==> config.mk <==
export PLATFORM = asap7
export DESIGN_NAME = chiaxung_ctrl
export DESIGN_NICKNAME = d
export VERILOG_FILES = /design/src/rtl/chiaxung_ctrl.sv
export SDC_FILE = /design/constraint.sdc
export NUM_CORES = 1
export LEC_CHECK = 0
export BUFFER_PORTS_ARGS = -buffer_cell BUFx2_ASAP7_75t_R
export CORE_MARGIN = 1.5
export CORE_UTILIZATION = 60
export CORNER = BC
export DETAILED_ROUTE_END_ITERATION = 8
export GPL_TIMING_DRIVEN = 0
export MAX_ROUTING_LAYER = M5
export PLACE_DENSITY = 0.81
export SETUP_SLACK_MARGIN = 10.0
export SLEW_MARGIN = 5
export SYNTH_ARGS = -nofsm -noshare
export SYNTH_HDL_FRONTEND = slang
export SYNTH_SLANG_ARGS = --single-unit
==> constraint.sdc <==
# times in ps, capacitances in fF
create_clock -name clki -period 430 [get_ports clki]
set_input_delay 86 -clock clki [delete_from_list [all_inputs] [get_ports clki]]
set_output_delay 86 -clock clki [all_outputs]
set_load 1 [all_outputs]
==> src/rtl/chiaxung_ctrl.sv <==
// chiaxung_ctrl: run-time controller for the pulse divider.
// Sequences start/stop/one-shot operation and accepts new divide ratios
// through a valid/ready handshake. While running, a new ratio waits in a
// shadow register and is applied only at a period boundary, so clko and
// tick never glitch.
//
// state | meaning
// IDLE  | stopped; counter parked at 0; config loads directly
// RUN   | counting; tick at end of each period; config goes to shadow
// DONE  | one-shot period finished; waiting for en to drop
module chiaxung_ctrl #(
   parameter int CNT_W       = 27,
   parameter int DEFAULT_DIV = 100000000
) (
   input  logic             clki,
   input  logic             rst,
   input  logic             en,
   input  logic             cfg_valid,
   input  logic [CNT_W-1:0] cfg_div,
   input  logic             cfg_oneshot,
   output logic             cfg_ready,
   output logic             clko,
   output logic             tick,
   output logic             busy,
   output logic [15:0]      tick_cnt
);

   typedef enum logic [1:0] {
      ST_IDLE = 2'd0,
      ST_RUN  = 2'd1,
      ST_DONE = 2'd2
   } state_t;

   localparam logic [CNT_W-1:0] DIV_RST = CNT_W'(DEFAULT_DIV);
   localparam logic [CNT_W-1:0] ONE     = CNT_W'(1);

   state_t           r_state;
   state_t           w_state_nxt;
   logic [CNT_W-1:0] r_cnt;
   logic [CNT_W-1:0] w_cnt_nxt;
   logic [CNT_W-1:0] r_div_q;
   logic [CNT_W-1:0] w_div_nxt;
   logic             r_oneshot_q;
   logic             w_oneshot_nxt;
   logic [CNT_W-1:0] r_shadow_div;
   logic [CNT_W-1:0] w_shadow_div_nxt;
   logic             r_shadow_oneshot;
   logic             w_shadow_oneshot_nxt;
   logic             r_pending;
   logic             w_pending_nxt;
   logic [15:0]      r_tick_cnt;
   logic [15:0]      w_tick_cnt_nxt;

   logic             w_tick;
   logic             w_xfer;
   logic [CNT_W-1:0] w_cfg_div;

   // A ratio of 0 is meaningless, so it is treated as divide-by-1.
   assign w_cfg_div = (cfg_div == '0) ? ONE : cfg_div;
   assign w_xfer    = cfg_valid && !r_pending;
   assign w_tick    = (r_state == ST_RUN) && (r_cnt == (r_div_q - ONE));

   assign cfg_ready = !r_pending;
   assign tick      = w_tick;
   assign busy      = (r_state == ST_RUN);
   assign clko      = (r_state == ST_RUN) && (r_cnt >= (r_div_q >> 1));
   assign tick_cnt  = r_tick_cnt;

   // Next-state, counter and config-path decode.
   always_comb begin
      w_state_nxt          = r_state;
      w_cnt_nxt            = r_cnt;
      w_div_nxt            = r_div_q;
      w_oneshot_nxt        = r_oneshot_q;
      w_shadow_div_nxt     = r_shadow_div;
      w_shadow_oneshot_nxt = r_shadow_oneshot;
      w_pending_nxt        = r_pending;
      w_tick_cnt_nxt       = r_tick_cnt;

      case (r_state)
         ST_IDLE: begin
            w_cnt_nxt = '0;
            if (w_xfer) begin
               w_div_nxt     = w_cfg_div;
               w_oneshot_nxt = cfg_oneshot;
            end
            if (en) begin
               w_state_nxt    = ST_RUN;
               w_tick_cnt_nxt = '0;
            end
         end
         ST_RUN: begin
            if (w_tick) begin
               w_cnt_nxt      = '0;
               w_tick_cnt_nxt = r_tick_cnt + 16'd1;
            end else begin
               w_cnt_nxt = r_cnt + ONE;
            end
            if (w_xfer) begin
               w_shadow_div_nxt     = w_cfg_div;
               w_shadow_oneshot_nxt = cfg_oneshot;
               w_pending_nxt        = 1'b1;
            end
            // The oneshot decision uses the ratio/mode of the period ending now.
            if (!en) begin
               w_state_nxt = ST_IDLE;
               w_cnt_nxt   = '0;
            end else if (w_tick && r_oneshot_q) begin
               w_state_nxt = ST_DONE;
            end
            // Every exit from RUN coincides with a tick or !en, so a pending
            // shadow never survives into IDLE or DONE.
            if (r_pending && (w_tick || !en)) begin
               w_div_nxt     = r_shadow_div;
               w_oneshot_nxt = r_shadow_oneshot;
               w_pending_nxt = 1'b0;
            end
         end
         ST_DONE: begin
            w_cnt_nxt = '0;
            if (w_xfer) begin
               w_div_nxt     = w_cfg_div;
               w_oneshot_nxt = cfg_oneshot;
            end
            if (!en) begin
               w_state_nxt = ST_IDLE;
            end
         end
         default: begin
            w_state_nxt = ST_IDLE;
            w_cnt_nxt   = '0;
         end
      endcase
   end

   // State and datapath registers; reset aborts any period immediately.
   always_ff @(posedge clki or posedge rst) begin
      if (rst) begin
         r_state          <= ST_IDLE;
         r_cnt            <= '0;
         r_div_q          <= DIV_RST;
         r_oneshot_q      <= 1'b0;
         r_shadow_div     <= DIV_RST;
         r_shadow_oneshot <= 1'b0;
         r_pending        <= 1'b0;
         r_tick_cnt       <= '0;
      end else begin
         r_state          <= w_state_nxt;
         r_cnt            <= w_cnt_nxt;
         r_div_q          <= w_div_nxt;
         r_oneshot_q      <= w_oneshot_nxt;
         r_shadow_div     <= w_shadow_div_nxt;
         r_shadow_oneshot <= w_shadow_oneshot_nxt;
         r_pending        <= w_pending_nxt;
         r_tick_cnt       <= w_tick_cnt_nxt;
      end
   end

endmodule
==> results of run 1 <==
[critical path, stage by stage (launching register included)]
cell                     delay (ps)
DFFASRHQNx1_ASAP7_75t_R          42
BUFx3_ASAP7_75t_R                17
AND4x1_ASAP7_75t_R               26
BUFx6f_ASAP7_75t_R               16
AND2x4_ASAP7_75t_R               19
XNOR2x2_ASAP7_75t_R              27
OA211x2_ASAP7_75t_R              23
OR4x1_ASAP7_75t_R                29
BUFx6f_ASAP7_75t_R               14
OR5x1_ASAP7_75t_R                34
BUFx6f_ASAP7_75t_R               16
INVx2_ASAP7_75t_R                 5
BUFx3_ASAP7_75t_R                12
[worst paths after layout]
path,startpoint,endpoint,slack [ps],cells past startpoint
hold / removal,rst,tick_cnt[11],32,2
setup / recovery,r_div_q[0],tick,11,12
max in group asynchronous,rst,r_div_q[26],298,4
min in group clki,r_shadow_div[0],r_shadow_div[0],44,1
setup reg to reg,r_div_q[0],r_cnt[3],54,14
hold reg to reg,r_shadow_div[0],r_shadow_div[0],44,1
[cell families (layout without fill, tap and decap cells)]
logic type,Yosys count,count (layout),synth area share
AND/OR/NAND/NOR,287,287,0.2582
AO/OA/AOI/OAI,188,188,0.2098
buffers and inverters,130,223,0.07567
flip-flops,102,102,0.3655
XOR/XNOR,49,49,0.07429
adder cells (fa/ha/maj),13,13,0.01613
other,1,102,0.0004135
[repair_timing]
item / CTS / global route
gates resized for setup: 15 / 3
hold endpoints to repair: 0 / 0
pin swaps: 8 / 4
setup endpoints to repair: 1 / 1
cloned: 0 / 0
setup buffers: 18 / 7
[sequential cells by signal (all words and copies together) (netlist names)]
signal / count
r_oneshot_q: 1
r_shadow_div: 27
r_cnt: 27
r_pending: 1
r_shadow_oneshot: 1
r_state: 2
tick_cnt: 16
r_div_q: 27
[power by group]
| group | internal (mW) | switching, mW | total (mW) |
|---|---|---|---|
| Clock | 0.0635 | 0.135 | 0.198 |
| Combinational | 0.249 | 0.212 | 0.461 |
| Sequential | 0.365 | 0.0585 | 0.424 |
| Total | 0.678 | 0.406 | 1.08 |
[cell usage after synthesis, drive strengths merged (15+ instances only)]
cell type	count	share of area
AND4	43	0.042
AO21	55	0.045
AND3	30	0.025
NOR2	46	0.038
AND2	24	0.020
DFFASRHQN	102	0.37
NAND2	64	0.053
OR2	15	0.012
AO221	31	0.045
OAI21	19	0.021
OR3	24	0.020
OA21	39	0.038
INV	67	0.028
XNOR2	35	0.053
BUF	63	0.048
[routing by layer]
metal | wire, µm | GRT usage | vias up | share of wire
M1 | - | - | 2999 | -
M2 | 814 | 0.2410 | 4454 | 0.36
M3 | 1156 | 0.2142 | 568 | 0.52
M4 | 218 | 0.01452 | 52 | 0.097
M5 | 52 | 0.02438 | 0 | 0.023
M6 | 0 | - | 0 | 0
M7 | 0 | - | - | 0
[final cells by class]
class	instances	area (µm²)	share of cell area
Buffer	63	5.293	0.04339
Clock buffer	9	0.9185	0.007530
Clock inverter	7	1.108	0.009084
Inverter	67	2.974	0.02438
Multi-Input combinational cell	537	59.24	0.4857
Sequential cell	102	38.67	0.3170
Tap cell	96	2.799	0.02295
Tie cell	102	4.461	0.03658
Timing Repair Buffer	77	6.517	0.05343
[per-stage QoR]
| stage | cells | hold WS, ps | instance area (µm²) | setup TNS, ps | util |
|---|---|---|---|---|---|
| 3_3_place_gp | 1017 | 42.30 | 116.6 | -496.5 | 0.6803 |
| 5_1_grt | 1060 | 29.99 | 122.0 | 0 | 0.7114 |
| 6_report | 1060 | 31.64 | 122.0 | 0 | 0.7114 |
| 4_1_cts | 1053 | 31.03 | 121.3 | 0 | 0.7072 |
| 3_5_place_dp | 1019 | 43.55 | 117.3 | 0 | 0.6842 |
| 2_1_floorplan | 871 | 40.99 | 110.2 | 0 | - |
[cells in the final DEF (no fill, tap or decap), types with 11 or more instances in the layout]
cell type / n
DFFASRHQNx1_ASAP7_75t_R: 102
TIEHIx1_ASAP7_75t_R: 102
BUFx2_ASAP7_75t_R: 96
INVx1_ASAP7_75t_R: 65
NAND2x1_ASAP7_75t_R: 64
AO21x1_ASAP7_75t_R: 54
NOR2x1_ASAP7_75t_R: 46
AND4x1_ASAP7_75t_R: 40
OA21x2_ASAP7_75t_R: 39
XNOR2x2_ASAP7_75t_R: 35
BUFx3_ASAP7_75t_R: 33
AND3x1_ASAP7_75t_R: 29
OR3x1_ASAP7_75t_R: 24
AND2x2_ASAP7_75t_R: 22
AO221x2_ASAP7_75t_R: 20
OAI21x1_ASAP7_75t_R: 19
OR2x2_ASAP7_75t_R: 15
XOR2x2_ASAP7_75t_R: 14
OR4x1_ASAP7_75t_R: 14
OR5x1_ASAP7_75t_R: 14
MAJx2_ASAP7_75t_R: 13
AO221x1_ASAP7_75t_R: 11
==> load_flow_metrics.sql, run 1 <==
INSERT INTO impl_metrics (metric_group, metric, value, unit) VALUES
('status', 'outcome', 'finished clean', ''),
('global_routing', 'gr-total-overflow', '0', ''),
('floorplanning', 'core_region_area', '171.5', 'µm²'),
('sta', 'final_worst_setup_slack', '10.60', 'ps'),
('synth', 'synthesis.yosys.warnings', '1', ''),
('synth', 'post_synth_inst_count', '770', ''),
('clock_tree', 'cts.sink_count', '102', ''),
('power_and_ir_drop', 'power.static_leakage', '66.32', 'nW'),
('synth', 'post_synth_instance_area', '105.8', 'µm²'),
('floorplanning', 'placementRows', '48', ''),
('sta', 'setup-violations-final', '0', ''),
('placed_design', 'placement.io_buffers', '50', ''),
('clock_tree', 'cts_tree', 'built', ''),
('detailed_routing', 'drt-wirelength-per-cell', '2.114', 'µm'),
('floorplanning', 'fp.dieArea', '264.9', 'µm²'),
('placed_design', 'dp_worst_setup_slack', '30.84', 'ps'),
('global_routing', 'grt_util_all_layers', '0.1329', ''),
('setup_path', 'worstPathMaxFanout', '10', ''),
('sta', 'worst_slew_pin_slew', '76.04', 'ps'),
('power_and_ir_drop', 'power-per-cell-area', '8880', 'nW/µm²'),
('synth', 'postSynth.topFlopCell', 'DFFASRHQNx1_ASAP7_75t_R', ''),
('sta', 'fin_crit', '419.4', 'ps'),
('sta', 'finalCritPeriodShare', '0.9753', ''),
('sta', 'rsz0062_at_grt', 'yes', ''),
('detailed_routing', 'num_vias', '8073', ''),
('synth', 'synth.avg_cell_area', '0.1374', 'µm²'),
('clock_tree', 'holdBufCountCts', '0', ''),
('setup_path', 'timing_worst_setup_path_type', 'reg2out', ''),
('detailed_routing', 'detail_route.iter0.violations', '284', ''),
('clock_tree', 'clkTransAtPathRegs', '24', 'ps'),
('detailed_routing', 'detail_routed_via_count_per_cell', '7.616', ''),
('sta', 'slew_viol_final', '0', ''),
('floorplanning', 'floorplan.io_pins', '52', ''),
('synth', 'number_of_unique_standard_cell_types_used_by_synthesis', '38', ''),
('setup_path', 'timing.critical_path.to_type', 'output pin', ''),
('sta', 'relSlewSlack', '0.7624', ''),
('clock_tree', 'clk_latency', '52', 'ps'),
('floorplanning', 'die-height', '16.28', 'µm'),
('detailed_routing', 'ant_nets', '0', ''),
('global_routing', 'pin_count_of_the_biggest_net_entering_global_routing', '53', ''),
('floorplanning', 'start_util', '0.6169', ''),
('detailed_routing', 'wirelength', '2241', 'µm'),
('setup_path', 'worst_setup_path_start_kind', 'flip-flop', ''),
('clock_tree', 'cts_made_buffers', '9', ''),
('sta', 'max_clock_freq', '2.384', 'GHz'),
('detailed_routing', 'drc', '0', ''),
('synth', 'ys_seq_elements', '102', ''),
('floorplanning', 'die-width', '16.28', 'µm'),
('sta', 'skew', '5.098', 'ps'),
('global_routing', 'global_route_wire_length_before_repair', '3571', 'µm'),
('final_layout', 'final_layout_size_suffix_gt1_frac', '0.3527', ''),
('placed_design', 'gp_congestion', '0.6170', ''),
('setup_path', 'worst_ep_required_time', '344', 'ps'),
('final_layout', 'area_growth_syn_to_layout', '15.31', '%'),
('clock_tree', 'h-tree-depth', '3', ''),
('final_layout', 'nNetsFinal', '991', ''),
('final_layout', 'fill_cells', '851', ''),
('global_routing', 'grt_pass1_vias', '7436', ''),
('synth', 'synth-seq-area-share', '0.3655', ''),
('power_and_ir_drop', 'post-layout-total-power', '1.083', 'mW'),
('synth', 'synth-async-reset-ratio', '1.000', ''),
('final_layout', 'antenna-diode-count', '0', ''),
('clock_tree', 'cts_buffer_depth', '2', ''),
('placed_design', 'post-dp-hpwl', '1720', 'µm'),
('detailed_routing', 'firstDrtPassIters', '4', ''),
('job', 'max_cap_violations', '0', ''),
('sta', 'hold_violations', '0', ''),
('worst_hold_path', 'hold_path_class', 'in2async', ''),
('power_and_ir_drop', 'ir_drop', '2980', 'µV'),
('clock_tree', 'ctsRootBufferMaster', 'BUFx4_ASAP7_75t_R', ''),
('setup_path', 'crit_arrival', '333', 'ps');
Power figures use the tool's default switching activity.
==> run 2, diff against run 1 <==
Settings changed: RECOVER_POWER set to 100.
==> load_flow_metrics.sql, run 2 (synthesized netlist as in run 1, its figures left out) <==
INSERT INTO impl_metrics (metric_group, metric, value, unit) VALUES
('clock_tree', 'cts_tree', 'built', ''),
('floorplanning', 'floorplan.io_pins', '52', ''),
('clock_tree', 'cts.sink_count', '102', ''),
('setup_path', 'worstPathCellList', 'BUFx3 -> AND4x1 -> BUFx6f -> AND2x4 -> XNOR2x2 -> OA211x2 -> OR4x1 -> BUFx6f -> OR5x1 -> BUFx6f -> INVx2 -> BUFx3', ''),
('detailed_routing', 'wl_m3', '1151', 'µm'),
('final_layout', 'nNetsFinal', '991', ''),
('floorplanning', 'die-width', '16.28', 'µm'),
('worst_hold_path', 'hold_path_class', 'in2async', ''),
('setup_path', 'worst_ep_required_time', '344', 'ps'),
('clock_tree', 'cts_made_buffers', '9', ''),
('placed_design', 'gp_congestion', '0.6170', ''),
('global_routing', 'global_route_wire_length_before_repair', '3571', 'µm'),
('setup_path', 'worst_path_largest_cell_delay', '42', 'ps'),
('final_layout', 'final_util', '0.7071', ''),
('detailed_routing', 'wirelength', '2251', 'µm'),
('detailed_routing', 'drt-wirelength-per-cell', '2.124', 'µm'),
('final_layout', 'mostFrequentLayoutCells', 'BUFx2_ASAP7_75t_R (104), DFFASRHQNx1_ASAP7_75t_R (102), TIEHIx1_ASAP7_75t_R (102)', ''),
('sta', 'setup-violations-final', '0', ''),
('setup_path', 'worstPathMaxFanout', '10', ''),
('placed_design', 'post-dp-hpwl', '1720', 'µm'),
('final_layout', 'antenna-diode-count', '0', ''),
('setup_path', 'critPathSlowestCell', 'DFFASRHQNx1_ASAP7_75t_R', ''),
('floorplanning', 'start_util', '0.6169', ''),
('detailed_routing', 'm4_wirelength', '211', 'µm'),
('detailed_routing', 'drc', '0', ''),
('sta', 'relSlewSlack', '0.3874', ''),
('global_routing', 'grt_util_all_layers', '0.1329', ''),
('clock_tree', 'clkTransAtPathRegs', '24', 'ps'),
('global_routing', 'grt_pass1_vias', '7436', ''),
('final_layout', 'final_layout_size_suffix_gt1_frac', '0.3517', ''),
('setup_path', 'worst_setup_path_start_kind', 'flip-flop', ''),
('sta', 'rsz0062_at_grt', 'yes', ''),
('detailed_routing', 'detail_routed_via_count_per_cell', '7.636', ''),
('detailed_routing', 'num_vias', '8094', ''),
('setup_path', 'timing_worst_setup_path_type', 'reg2out', ''),
('clock_tree', 'cts_buffer_depth', '2', ''),
('sta', 'max_clock_freq', '2.382', 'GHz'),
('floorplanning', 'placementRows', '48', ''),
('sta', 'timing.setup.tns', '0', 'ps'),
('detailed_routing', 'detail_route.iter0.violations', '277', ''),
('global_routing', 'pin_count_of_the_biggest_net_entering_global_routing', '53', ''),
('clock_tree', 'h-tree-depth', '3', ''),
('detailed_routing', 'firstDrtPassIters', '4', ''),
('final_layout', 'fill_cells', '865', ''),
('sta', 'fin_crit', '419.9', 'ps'),
('sta', 'hold_violations', '0', ''),
('detailed_routing', 'ant_nets', '0', ''),
('global_routing', 'gr-total-overflow', '0', ''),
('setup_path', 'timing.critical_path.to_type', 'output pin', ''),
('setup_path', 'worst_path_most_repeated_cell', 'BUFx6f_ASAP7_75t_R', ''),
('clock_tree', 'clk_latency', '52', 'ps'),
('final_layout', 'most_common_cell_after_layout_fill_and_taps_aside', 'BUFx2_ASAP7_75t_R', ''),
('power_and_ir_drop', 'ir_drop', '3006', 'µV'),
('sta', 'worst_slew_pin_slew', '196.0', 'ps'),
('status', 'outcome', 'finished clean', ''),
('power_and_ir_drop', 'power.static_leakage', '65.35', 'nW'),
('final_layout', 'area_growth_syn_to_layout', '14.62', '%'),
('sta', 'skew', '5.726', 'ps'),
('sta', 'finalCritPeriodShare', '0.9764', ''),
('final_layout', 'layout_top_registers', 'r_cnt x27, r_div_q x27, r_shadow_div x27', ''),
('setup_path', 'crit_arrival', '334', 'ps'),
('floorplanning', 'fp.dieArea', '264.9', 'µm²'),
('sta', 'slew_viol_final', '0', ''),
('clock_tree', 'ctsRootBufferMaster', 'BUFx4_ASAP7_75t_R', ''),
('floorplanning', 'die-height', '16.28', 'µm'),
('detailed_routing', 'm2_length', '835', 'µm'),
('job', 'max_cap_violations', '0', ''),
('power_and_ir_drop', 'power-per-cell-area', '8909', 'nW/µm²'),
('floorplanning', 'core_region_area', '171.5', 'µm²'),
('placed_design', 'placement.io_buffers', '50', '');
run 2: changes by cell type in the layout (fill, tap and decap cells not counted):
cell / change
BUFx6f_ASAP7_75t_R: -2
BUFx2_ASAP7_75t_R: +8
INVx3_ASAP7_75t_R: -1
BUFx3_ASAP7_75t_R: -4
INVx1_ASAP7_75t_R: +1
BUFx16f_ASAP7_75t_R: -2
run 2: per-stage QoR:
step	power, mW	hold slack (ps)	std cells	worst slack (ps)	area [µm²]
3_3_place_gp	0.8505	42.30	1017	-26.62	116.6
6_report	1.080	39.37	1060	10.14	121.2
5_1_grt	1.113	38.48	1060	2.954	121.2
4_1_cts	1.075	31.03	1053	10.86	121.3
3_5_place_dp	0.8586	43.55	1019	30.84	117.3
2_1_floorplan	0.8071	40.99	871	51.08	110.2
run 2: layout make-up:
cell class,count,area [µm²],share of cell area
timing repair buffer,77,5.978,0.04930
clock buffer,9,0.9185,0.007576
clock inverter,7,1.108,0.009139
tap,96,2.799,0.02309
inverter,67,2.945,0.02429
sequential,102,38.67,0.3189
buffer,63,5.132,0.04233
tie,102,4.461,0.03680
multi-input combinational,537,59.24,0.4886
run 2: path summary, 6_finish.rpt:
check / start / endpoint / slack (ps) / depth (start not counted)
min in group clki: r_shadow_div[0] / r_shadow_div[0] / 44 / 1
max in group asynchronous: rst / r_div_q[26] / 163 / 4
worst max register to register: r_div_q[0] / r_div_q[15] / 42 / 14
worst min-delay path: rst / tick_cnt[13] / 39 / 2
worst max-delay path: r_div_q[0] / tick / 10 / 12
worst min register to register: r_shadow_div[0] / r_shadow_div[0] / 44 / 1
run 2: metal layers:
metal | global-route usage | part of all wire | up-vias
M3 | 0.2142 | 0.51 | 560
M4 | 0.01452 | 0.094 | 50
M2 | 0.2410 | 0.37 | 4485
M5 | 0.02438 | 0.023 | 0
M6 | - | 0 | 0
M7 | - | 0 | -
M1 | - | - | 2999
run 2: critical path, delay by kind of cell, from the launching register on:
kind	cells	cell delay, ps
simple gates	4	109
buf+inv	6	79
xor+xnor	1	27
flops	1	42
compound gates	1	23
run 2: what timing repair did:
item	4_1_cts	5_1_grt
pin swaps	8	4
endpoints found under the hold margin	0	0
setup buffers	18	7
hold buffers	0	0
endpoints found under the setup margin	1	1
resized for setup	15	3
run 2: report_power, final:
part           internal (mW)  total (mW)  switching (mW)
Sequential             0.366       0.425          0.0587
Clock                 0.0635       0.199           0.135
Combinational          0.245       0.457           0.212
==> run 3, diff against run 2 <==
Settings changed: RECOVER_POWER 100 to 50.
==> load_flow_metrics.sql, run 3 (synthesized netlist as in run 1, its figures left out) <==
INSERT INTO impl_metrics (metric_group, metric, value, unit) VALUES
('detailed_routing', 'drc', '0', ''),
('sta', 'relSlewSlack', '0.3740', ''),
('global_routing', 'grt_pass1_vias', '7436', ''),
('final_layout', 'final_util', '0.7083', ''),
('clock_tree', 'cts_made_buffers', '9', ''),
('floorplanning', 'fp.dieArea', '264.9', 'µm²'),
('setup_path', 'worstPathCellList', 'BUFx3 -> AND4x1 -> BUFx6f -> AND2x4 -> XNOR2x2 -> OA211x2 -> OR4x1 -> BUFx6f -> OR5x1 -> BUFx6f -> INVx2 -> BUFx3', ''),
('detailed_routing', 'detail_route.iter0.violations', '287', ''),
('setup_path', 'worst_path_dominant_cell_family', 'simple AND/OR/NAND/NOR gates', ''),
('global_routing', 'pin_count_of_the_biggest_net_entering_global_routing', '53', ''),
('setup_path', 'crit-reg2reg-capture', 'r_div_q[26]', ''),
('final_layout', 'mostFrequentLayoutCells', 'DFFASRHQNx1_ASAP7_75t_R (102), TIEHIx1_ASAP7_75t_R (102), BUFx2_ASAP7_75t_R (98)', ''),
('global_routing', 'gr-total-overflow', '0', ''),
('setup_path', 'reg2reg_slack', '55', 'ps'),
('floorplanning', 'start_util', '0.6169', ''),
('power_and_ir_drop', 'power.static_leakage', '65.72', 'nW'),
('floorplanning', 'die-width', '16.28', 'µm'),
('clock_tree', 'ctsRootBufferMaster', 'BUFx4_ASAP7_75t_R', ''),
('final_layout', 'layout_top_registers', 'r_cnt x27, r_div_q x27, r_shadow_div x27', ''),
('floorplanning', 'floorplan.io_pins', '52', ''),
('final_layout', 'antenna-diode-count', '0', ''),
('clock_tree', 'cts_buffer_depth', '2', ''),
('sta', 'rsz0062_at_grt', 'yes', ''),
('detailed_routing', 'detail_routed_via_count_per_cell', '7.663', ''),
('setup_path', 'reg2regPathDepth', '14', ''),
('sta', 'slew_viol_final', '0', ''),
('detailed_routing', 'drt-wirelength-per-cell', '2.117', 'µm'),
('setup_path', 'worst_path_most_repeated_cell', 'BUFx6f_ASAP7_75t_R', ''),
('global_routing', 'grt_util_all_layers', '0.1329', ''),
('placed_design', 'dpl.cell_count', '1019', ''),
('global_routing', 'global_route_wire_length_before_repair', '3571', 'µm'),
('clock_tree', 'clk_latency', '52', 'ps'),
('detailed_routing', 'num_vias', '8123', ''),
('setup_path', 'timing_worst_setup_path_type', 'reg2out', ''),
('final_layout', 'final_layout_size_suffix_gt1_frac', '0.3517', ''),
('clock_tree', 'clkTransAtPathRegs', '24', 'ps'),
('detailed_routing', 'wirelength', '2244', 'µm'),
('floorplanning', 'placementRows', '48', ''),
('sta', 'worst_slew_pin_slew', '200.3', 'ps'),
('placed_design', 'post-dp-hpwl', '1720', 'µm'),
('floorplanning', 'core_region_area', '171.5', 'µm²'),
('job', 'max_cap_violations', '0', ''),
('floorplanning', 'die-height', '16.28', 'µm'),
('setup_path', 'worst_ep_required_time', '344', 'ps'),
('clock_tree', 'holdBufCountCts', '0', ''),
('status', 'outcome', 'finished clean', ''),
('sta', 'fin_crit', '419.1', 'ps'),
('sta', 'skew', '5.806', 'ps'),
('setup_path', 'worstPathMaxFanout', '10', ''),
('sta', 'finalCritPeriodShare', '0.9747', ''),
('setup_path', 'timing.critical_path.to_type', 'output pin', ''),
('clock_tree', 'cts.sink_count', '102', ''),
('setup_path', 'worst_path_largest_cell_delay', '42', 'ps'),
('sta', 'setup-violations-final', '0', ''),
('sta', 'fin_hold_ws', '39.30', 'ps'),
('power_and_ir_drop', 'ir_drop', '2995', 'µV'),
('sta', 'max_clock_freq', '2.386', 'GHz'),
('setup_path', 'critPathSlowestCell', 'DFFASRHQNx1_ASAP7_75t_R', ''),
('setup_path', 'crit_arrival', '333', 'ps'),
('power_and_ir_drop', 'power-per-cell-area', '8904', 'nW/µm²'),
('setup_path', 'crit_cells', '12', ''),
('final_layout', 'final_instance_count_excl_fillers', '1060', ''),
('placed_design', 'gp_congestion', '0.6170', ''),
('sta', 'hold_violations', '0', ''),
('setup_path', 'critical_path_buf_inv_count', '6', ''),
('final_layout', 'area_growth_syn_to_layout', '14.82', '%'),
('setup_path', 'timing.rr.start', 'r_div_q[0]', ''),
('final_layout', 'nNetsFinal', '991', ''),
('setup_path', 'worst_setup_path_start_kind', 'flip-flop', ''),
('clock_tree', 'h-tree-depth', '3', ''),
('detailed_routing', 'ant_nets', '0', ''),
('detailed_routing', 'firstDrtPassIters', '4', ''),
('placed_design', 'placement.io_buffers', '50', ''),
('clock_tree', 'cts_tree', 'built', ''),
('worst_hold_path', 'hold_path_class', 'in2async', '');
run 3: repair_timing:
action / 4_1_cts / 5_1_grt
setup buffers: 18 / 7
pin swaps: 8 / 4
endpoints found under the setup margin: 1 / 1
gates resized for setup: 15 / 3
cloned: 0 / 0
run 3: worst max-delay path by stage:
stage	from	end	slack, ps
after global placement	rst	r_div_q[26]	-27
after global routing	r_div_q[0]	tick	3
after CTS	r_div_q[3]	tick	11
after detailed placement	r_div_q[4]	tick	31
after floorplan	rst	r_div_q[13]	51
final	r_div_q[0]	tick	11
run 3: through the flow:
step	worst slack (ps)	TNS, ps	total power, mW	instance area [µm²]
after CTS	10.86	0	1.075	121.3
after detailed placement	30.84	0	0.8586	117.3
after floorplan	51.08	0	0.8071	110.2
final	10.87	0	1.081	121.5
after global placement	-26.62	-496.5	0.8505	116.6
after global routing	2.743	0	1.116	121.5
run 3: area by class of cell:
class / count / area [µm²]
Clock buffer: 9 / 0.9185
Fill cell: 857 / 50.01
Tie cell: 102 / 4.461
Clock inverter: 7 / 1.108
Multi-Input combinational cell: 537 / 59.24
Timing Repair Buffer: 77 / 6.022
Inverter: 67 / 2.945
Tap cell: 96 / 2.799
Sequential cell: 102 / 38.67
Buffer: 63 / 5.293
run 3: power by group:
part	internal (mW)	total, mW	switching [mW]
Sequential	0.366	0.425	0.0587
Combinational	0.247	0.458	0.212
Clock	0.0635	0.199	0.135
run 3: routing by layer:
layer | global-route usage | wire length (µm) | up-vias
M1 | - | - | 2999
M2 | 0.2410 | 806 | 4462
M3 | 0.2142 | 1147 | 615
M4 | 0.01452 | 238 | 47
M5 | 0.02438 | 52 | 0
M6 | - | 0 | 0
M7 | - | 0 | -
